[src/rtl/reduce_sweep_ctrl_if.sv]
// rtl/reduce_sweep_ctrl_if.sv - harness/controller/datapath signal bundle for the OR-reduction sweep checker
interface reduce_sweep_ctrl_if #(
  parameter int WIDTH = 4
);
  logic             start;
  logic [WIDTH-1:0] dut_a;
  logic             dut_y;
  logic             busy;
  logic             done;
  logic             pass;
  logic [WIDTH:0]   err_count;
  logic [WIDTH-1:0] first_fail;
  logic             first_fail_valid;

  // master: harness side (issues start, returns the reduction unit output)
  modport master (
    output start, dut_y,
    input  dut_a, busy, done, pass, err_count, first_fail, first_fail_valid
  );

  // slave: the sweep controller
  modport slave (
    input  start, dut_y,
    output dut_a, busy, done, pass, err_count, first_fail, first_fail_valid
  );
endinterface

[src/rtl/reduce_sweep_ctrl.sv]
// rtl/reduce_sweep_ctrl.sv - exhaustive operand sweep with settle delay and OR-reduction result checking
module reduce_sweep_ctrl #(
  parameter int WIDTH  = 4,
  parameter int SETTLE = 2
) (
  input  logic                i_clk,
  input  logic                i_rst_n,
  reduce_sweep_ctrl_if.slave  io_sweep
);
  localparam logic [1:0] ST_IDLE  = 2'd0;
  localparam logic [1:0] ST_WAIT  = 2'd1;
  localparam logic [1:0] ST_CHECK = 2'd2;
  localparam logic [1:0] ST_DONE  = 2'd3;

  localparam int                CNT_W     = $clog2(SETTLE + 1);
  localparam logic [CNT_W-1:0] WAIT_LAST = CNT_W'(SETTLE - 1);

  logic [1:0]       r_state;
  logic [CNT_W-1:0] r_wait_cnt;
  logic [WIDTH-1:0] r_dut_a;
  logic [WIDTH:0]   r_err_count;
  logic [WIDTH-1:0] r_first_fail;
  logic             r_first_fail_valid;
  logic             r_pass;

  logic w_expected;
  logic w_mismatch;

  assign w_expected = |r_dut_a;
  // Case inequality so an undriven or X output from the unit is flagged, not masked
  assign w_mismatch = (io_sweep.dut_y !== w_expected);

  always_ff @(posedge i_clk) begin
    if (!i_rst_n) begin
      r_state            <= ST_IDLE;
      r_wait_cnt         <= '0;
      r_dut_a            <= '0;
      r_err_count        <= '0;
      r_first_fail       <= '0;
      r_first_fail_valid <= 1'b0;
      r_pass             <= 1'b0;
    end else begin
      case (r_state)
        ST_IDLE: begin
          if (io_sweep.start) begin
            r_state            <= ST_WAIT;
            r_wait_cnt         <= '0;
            r_dut_a            <= '0;
            r_err_count        <= '0;
            r_first_fail       <= '0;
            r_first_fail_valid <= 1'b0;
            r_pass             <= 1'b0;
          end
        end
        ST_WAIT: begin
          r_wait_cnt <= r_wait_cnt + 1'b1;
          if (r_wait_cnt == WAIT_LAST) begin
            r_state <= ST_CHECK;
          end
        end
        ST_CHECK: begin
          if (w_mismatch) begin
            r_err_count <= r_err_count + 1'b1;
            if (!r_first_fail_valid) begin
              r_first_fail       <= r_dut_a;
              r_first_fail_valid <= 1'b1;
            end
          end
          // All-ones is the final vector; the operand never wraps back to zero
          if (&r_dut_a) begin
            r_state <= ST_DONE;
          end else begin
            r_dut_a    <= r_dut_a + 1'b1;
            r_wait_cnt <= '0;
            r_state    <= ST_WAIT;
          end
        end
        ST_DONE: begin
          r_pass  <= (r_err_count == '0);
          r_state <= ST_IDLE;
        end
        default: begin
          r_state <= ST_IDLE;
        end
      endcase
    end
  end

  assign io_sweep.dut_a            = r_dut_a;
  assign io_sweep.busy             = (r_state != ST_IDLE);
  assign io_sweep.done             = (r_state == ST_DONE);
  assign io_sweep.pass             = r_pass;
  assign io_sweep.err_count        = r_err_count;
  assign io_sweep.first_fail       = r_first_fail;
  assign io_sweep.first_fail_valid = r_first_fail_valid;
endmodule
[src/flat_wrapper.sv]
// flat-port wrapper written by rule: the top's interface ports become plain ports
module reduce_sweep_ctrl_flat 
#(
  parameter int WIDTH  = 4,
  parameter int SETTLE = 2
)
  (i_clk, i_rst_n, io_sweep_start, io_sweep_dut_y, io_sweep_dut_a, io_sweep_busy, io_sweep_done, io_sweep_pass, io_sweep_err_count, io_sweep_first_fail, io_sweep_first_fail_valid);
  reduce_sweep_ctrl_if #(.WIDTH(WIDTH)) io_sweep_i ();
  input  logic i_clk;
  input  logic i_rst_n;
  input wire logic [$bits(io_sweep_i.start)-1:0] io_sweep_start;
  input wire logic [$bits(io_sweep_i.dut_y)-1:0] io_sweep_dut_y;
  output wire logic [$bits(io_sweep_i.dut_a)-1:0] io_sweep_dut_a;
  output wire logic [$bits(io_sweep_i.busy)-1:0] io_sweep_busy;
  output wire logic [$bits(io_sweep_i.done)-1:0] io_sweep_done;
  output wire logic [$bits(io_sweep_i.pass)-1:0] io_sweep_pass;
  output wire logic [$bits(io_sweep_i.err_count)-1:0] io_sweep_err_count;
  output wire logic [$bits(io_sweep_i.first_fail)-1:0] io_sweep_first_fail;
  output wire logic [$bits(io_sweep_i.first_fail_valid)-1:0] io_sweep_first_fail_valid;
  assign io_sweep_i.start = io_sweep_start;
  assign io_sweep_i.dut_y = io_sweep_dut_y;
  assign io_sweep_dut_a = io_sweep_i.dut_a;
  assign io_sweep_busy = io_sweep_i.busy;
  assign io_sweep_done = io_sweep_i.done;
  assign io_sweep_pass = io_sweep_i.pass;
  assign io_sweep_err_count = io_sweep_i.err_count;
  assign io_sweep_first_fail = io_sweep_i.first_fail;
  assign io_sweep_first_fail_valid = io_sweep_i.first_fail_valid;
  reduce_sweep_ctrl #(.WIDTH(WIDTH), .SETTLE(SETTLE)) u_core (.i_clk(i_clk), .i_rst_n(i_rst_n), .io_sweep(io_sweep_i));
endmodule
[config.mk]
export PLATFORM = asap7
export DESIGN_NAME = reduce_sweep_ctrl_flat
export DESIGN_NICKNAME = d
export VERILOG_FILES = /design/src/rtl/reduce_sweep_ctrl_if.sv /design/src/rtl/reduce_sweep_ctrl.sv /design/src/flat_wrapper.sv
export SDC_FILE = /design/constraint.sdc
export NUM_CORES = 1
export LEC_CHECK = 0
export BUFFER_PORTS_ARGS = -buffer_cell BUFx3_ASAP7_75t_R
export CAP_MARGIN = 10
export CORE_MARGIN = 2.5
export CORE_UTILIZATION = 55
export CORNER = TC
export DETAILED_ROUTE_END_ITERATION = 10
export PLACE_DENSITY = 0.8
export RECOVER_POWER = 100
export SLEW_MARGIN = 20
export SYNTH_ARGS = -nofsm -noshare
export SYNTH_HDL_FRONTEND = slang
export SYNTH_SLANG_ARGS = --single-unit
[constraint.sdc]
# times in ps, capacitances in fF
create_clock -name i_clk -period 250 [get_ports i_clk]
set_input_delay 75 -clock i_clk [delete_from_list [all_inputs] [get_ports i_clk]]
set_output_delay 75 -clock i_clk [all_outputs]
set_load 1 [all_outputs]
==> results.tsv <==
metric	value	unit
Num CTS Buffers	3	
Hold Path Class	reg -> reg	
IO Port Bufs	20	
final core utilization	71.91	%
post-synthesis sequential area ratio	35.19	%
Slew @ Worst Pin	67.90	ps
Die Footprint	107.1	um^2
Netlist Area Pre-Place	15.75	um^2
CP Launch Type	flip-flop	
M4 wire length	36	um
fin cells	191	
core area	27.15	um^2
# rows	19	
LEAKAGE	0.01907	uW
area grow syn2layout	23.98	%
Final min period	244.8	ps
WL final	316	um
Final Skew	4.869	ps
Remaining Overflow, GRT	0	
Final Net Count	158	
dpl cells	181	
synth warn	1	
Final Hold Vio Count	0	
Fillers	155	
M3 WL	144	um
CTS sink cnt	19	
1st-iter DRT viols	16	
status	finished, final reports clean	
# IOs	21	
detailed-route wire length per cell	1.654	um
Post-Synthesis Net Count	124	
largest net degree at the start of global routing	16	
Distinct cells, synth	33	
final worst path period share	97.93	%
# DRC	0	
PwrDens	8457	mW/mm^2
Finished Cell Area	19.52	um^2
Placed Instance Area	18.84	um^2
Die Ht	10.35	um
CP max FO	4	
Tot GR Track Use	3.551	%
GPL Wtd Cong	0.4862	
CTS tree	done	
Syn Inst Count	120	
Clk pin slew, worst setup/hold paths	34	ps
# H-tree levels	1	
Syn Area/Cell	0.1312	um^2
CTS root buf	BUFx2	
Tot Pwr	165.1	uW
post-route antenna net violation count	0	
internal reg-to-reg setup slack	6	ps
Max-Cap Viols	0	
Worst-Skew Late Latency	47	ps
RSZ-0062 raised after global routing	true	
starting density of the core	58.00	%
fin. max-slew vios	0	
number of global-route vias before repair	1104	
first-pass GRT wire length	510	um
Seq cells post-synth	19	
setup slack at placement	10.75	ps
diode count	0	
maximum clock rate	4.084	GHz
die width	10.35	um
HPWL Detailed	247.7	um
kind of critical path	reg -> out	
endpoints failing setup	0	
Req. time, crit path	175	ps
vias	1209	
Worst setup EP type	output pin	
VDD IR-drop max	4.739	mV
Setup WS post-layout	5.169	ps
post-cts hold buffer count	0	
share of layout cells above drive strength 1	44.44	%
routed vias/inst	6.330	
Slew headroom	78.78	%
first-pass iteration count of the detailed router	2	
CTS Buffer Depth	2	
M2 Wirelength	122	um
WP data arrival	170	ps
[report_power, final]
part	total, uW	internal [uW]	leakage, uW	switching (uW)
Sequential	93.0	91.2	0.00422	1.84
Clock	44.2	16.4	0.000273	27.8
Combinational	27.9	13.2	0.0146	14.6
[area by class of cell]
| cell class | instances | area, um^2 | area share [%] |
|---|---|---|---|
| Tap cell | 38 | 1.108 | 5.676 |
| Timing Repair Buffer | 33 | 2.712 | 13.89 |
| Multi-Input combinational cell | 76 | 8.894 | 45.56 |
| Clock buffer | 4 | 0.2916 | 1.494 |
| Inverter | 21 | 0.9623 | 4.929 |
| Sequential cell | 19 | 5.555 | 28.45 |
[flip-flops by register name, indices dropped and copies added, names as in the netlist]
name,flops
u_core.io_sweep.err_count,5
u_core.r_state,2
u_core.io_sweep.dut_a,4
u_core.io_sweep.first_fail_valid,1
u_core.r_wait_cnt,2
u_core.io_sweep.first_fail,4
u_core.io_sweep.pass,1
[per-stage QoR]
stage               hold WS, ps  TNS [ps]
global route              60.35    -3.801
CTS                       59.64         0
floorplan                 56.59         0
detailed placement        60.33         0
finish                    59.09         0
global placement          58.16         0
[synthesized netlist by cell type]
cell | number | area share [%]
AOI21x1 | 4 | 3.0
AND4x2 | 2 | 1.5
BUFx4f | 2 | 1.5
AND5x1 | 2 | 1.5
AO21x1 | 5 | 2.8
OAI21x1 | 4 | 3.0
AND3x1 | 8 | 4.4
INVx4 | 1 | 0.56
AO32x2 | 3 | 2.5
OA221x2 | 1 | 1.5
INVx1 | 20 | 5.6
OAI22x1 | 1 | 0.93
AO32x1 | 1 | 0.74
AOI211x1 | 1 | 1.1
AO21x2 | 2 | 1.3
NOR2x1 | 1 | 0.56
DFFHQNx1 | 19 | 35
AND2x2 | 7 | 3.9
AND5x2 | 1 | 1.9
OR4x2 | 1 | 0.74
AO211x2 | 4 | 5.9
OA21x2 | 2 | 1.3
OA211x2 | 4 | 3.0
OR4x1 | 2 | 1.3
AND4x1 | 3 | 1.9
NAND2x1 | 6 | 3.3
XNOR2x2 | 1 | 1.0
BUFx2 | 2 | 0.93
OR2x2 | 1 | 0.56
AOI221x1 | 1 | 1.3
OR3x1 | 6 | 3.3
XOR2x2 | 1 | 1.0
XNOR2x1 | 1 | 1.1
[repair_timing]
item,4_1_cts,5_1_grt
setup buffers,4,2
endpoints found under the setup margin,2,5
gates resized for setup,1,1
pin swaps,0,2
cloned,0,0
[worst max-delay path, cell delays in order, from the launching register on]
cell	delay [ps]
DFFHQNx2	77
NAND2x1	24
BUFx3	21
[cells in the final DEF (no fill, tap or decap)]
| cell type | instances |
|---|---|
| BUFx3 | 21 |
| INVx1 | 20 |
| DFFHQNx1 | 18 |
| BUFx2 | 16 |
| AND3x1 | 8 |
| AND2x2 | 7 |
| NAND2x1 | 6 |
| AO21x1 | 6 |
| OR3x1 | 6 |
| AND4x1 | 4 |
| OAI21x1 | 4 |
| AOI21x1 | 4 |
| AO211x2 | 4 |
| OA211x2 | 4 |
| AO32x2 | 3 |
| AND5x1 | 2 |
| OR4x1 | 2 |
| OA21x2 | 2 |
| NOR2x2 | 1 |
| XOR2x2 | 1 |
| INVx4 | 1 |
| XNOR2x1 | 1 |
| AO32x1 | 1 |
| OAI22x1 | 1 |
| OA221x2 | 1 |
| AND4x2 | 1 |
| AO21x2 | 1 |
| XNOR2x2 | 1 |
| OR4x2 | 1 |
| OR2x2 | 1 |
| AOI211x1 | 1 |
| AOI221x1 | 1 |
| AND5x2 | 1 |
| DFFHQNx2 | 1 |
[path summary, 6_finish.rpt]
path / endpoint / from / depth (start not counted)
hold reg to reg: u_core.r_wait_cnt[1] / u_core.r_wait_cnt[1] / 1
setup reg to reg: u_core.io_sweep.first_fail[2] / u_core.io_sweep.dut_a[0] / 4
setup / recovery: io_sweep_busy / u_core.r_state[0] / 2
hold / removal: u_core.r_wait_cnt[1] / u_core.r_wait_cnt[1] / 1
[logic make-up (layout without fill, tap and decap cells)]
family | count (synthesis) | count (layout) | share of synthesized area [%]
buffers and inverters | 25 | 58 | 8.519
and+or+nand+nor | 40 | 40 | 24.91
AOI/OAI and AO/OA | 33 | 33 | 28.24
xor gates and xnor gates | 3 | 3 | 3.148
DFF | 19 | 19 | 35.19
[layer usage]
layer / track usage (%) / up-vias / part of all wire, %
M2: 7.439 / 636 / 39
M6: 0 / 0 / 0
M7: 0 / - / 0
M1: - / 492 / -
M5: 1.227 / 0 / 3.8
M3: 6.404 / 66 / 46
M4: 2.355 / 15 / 11
Power figures use the tool's default switching activity.
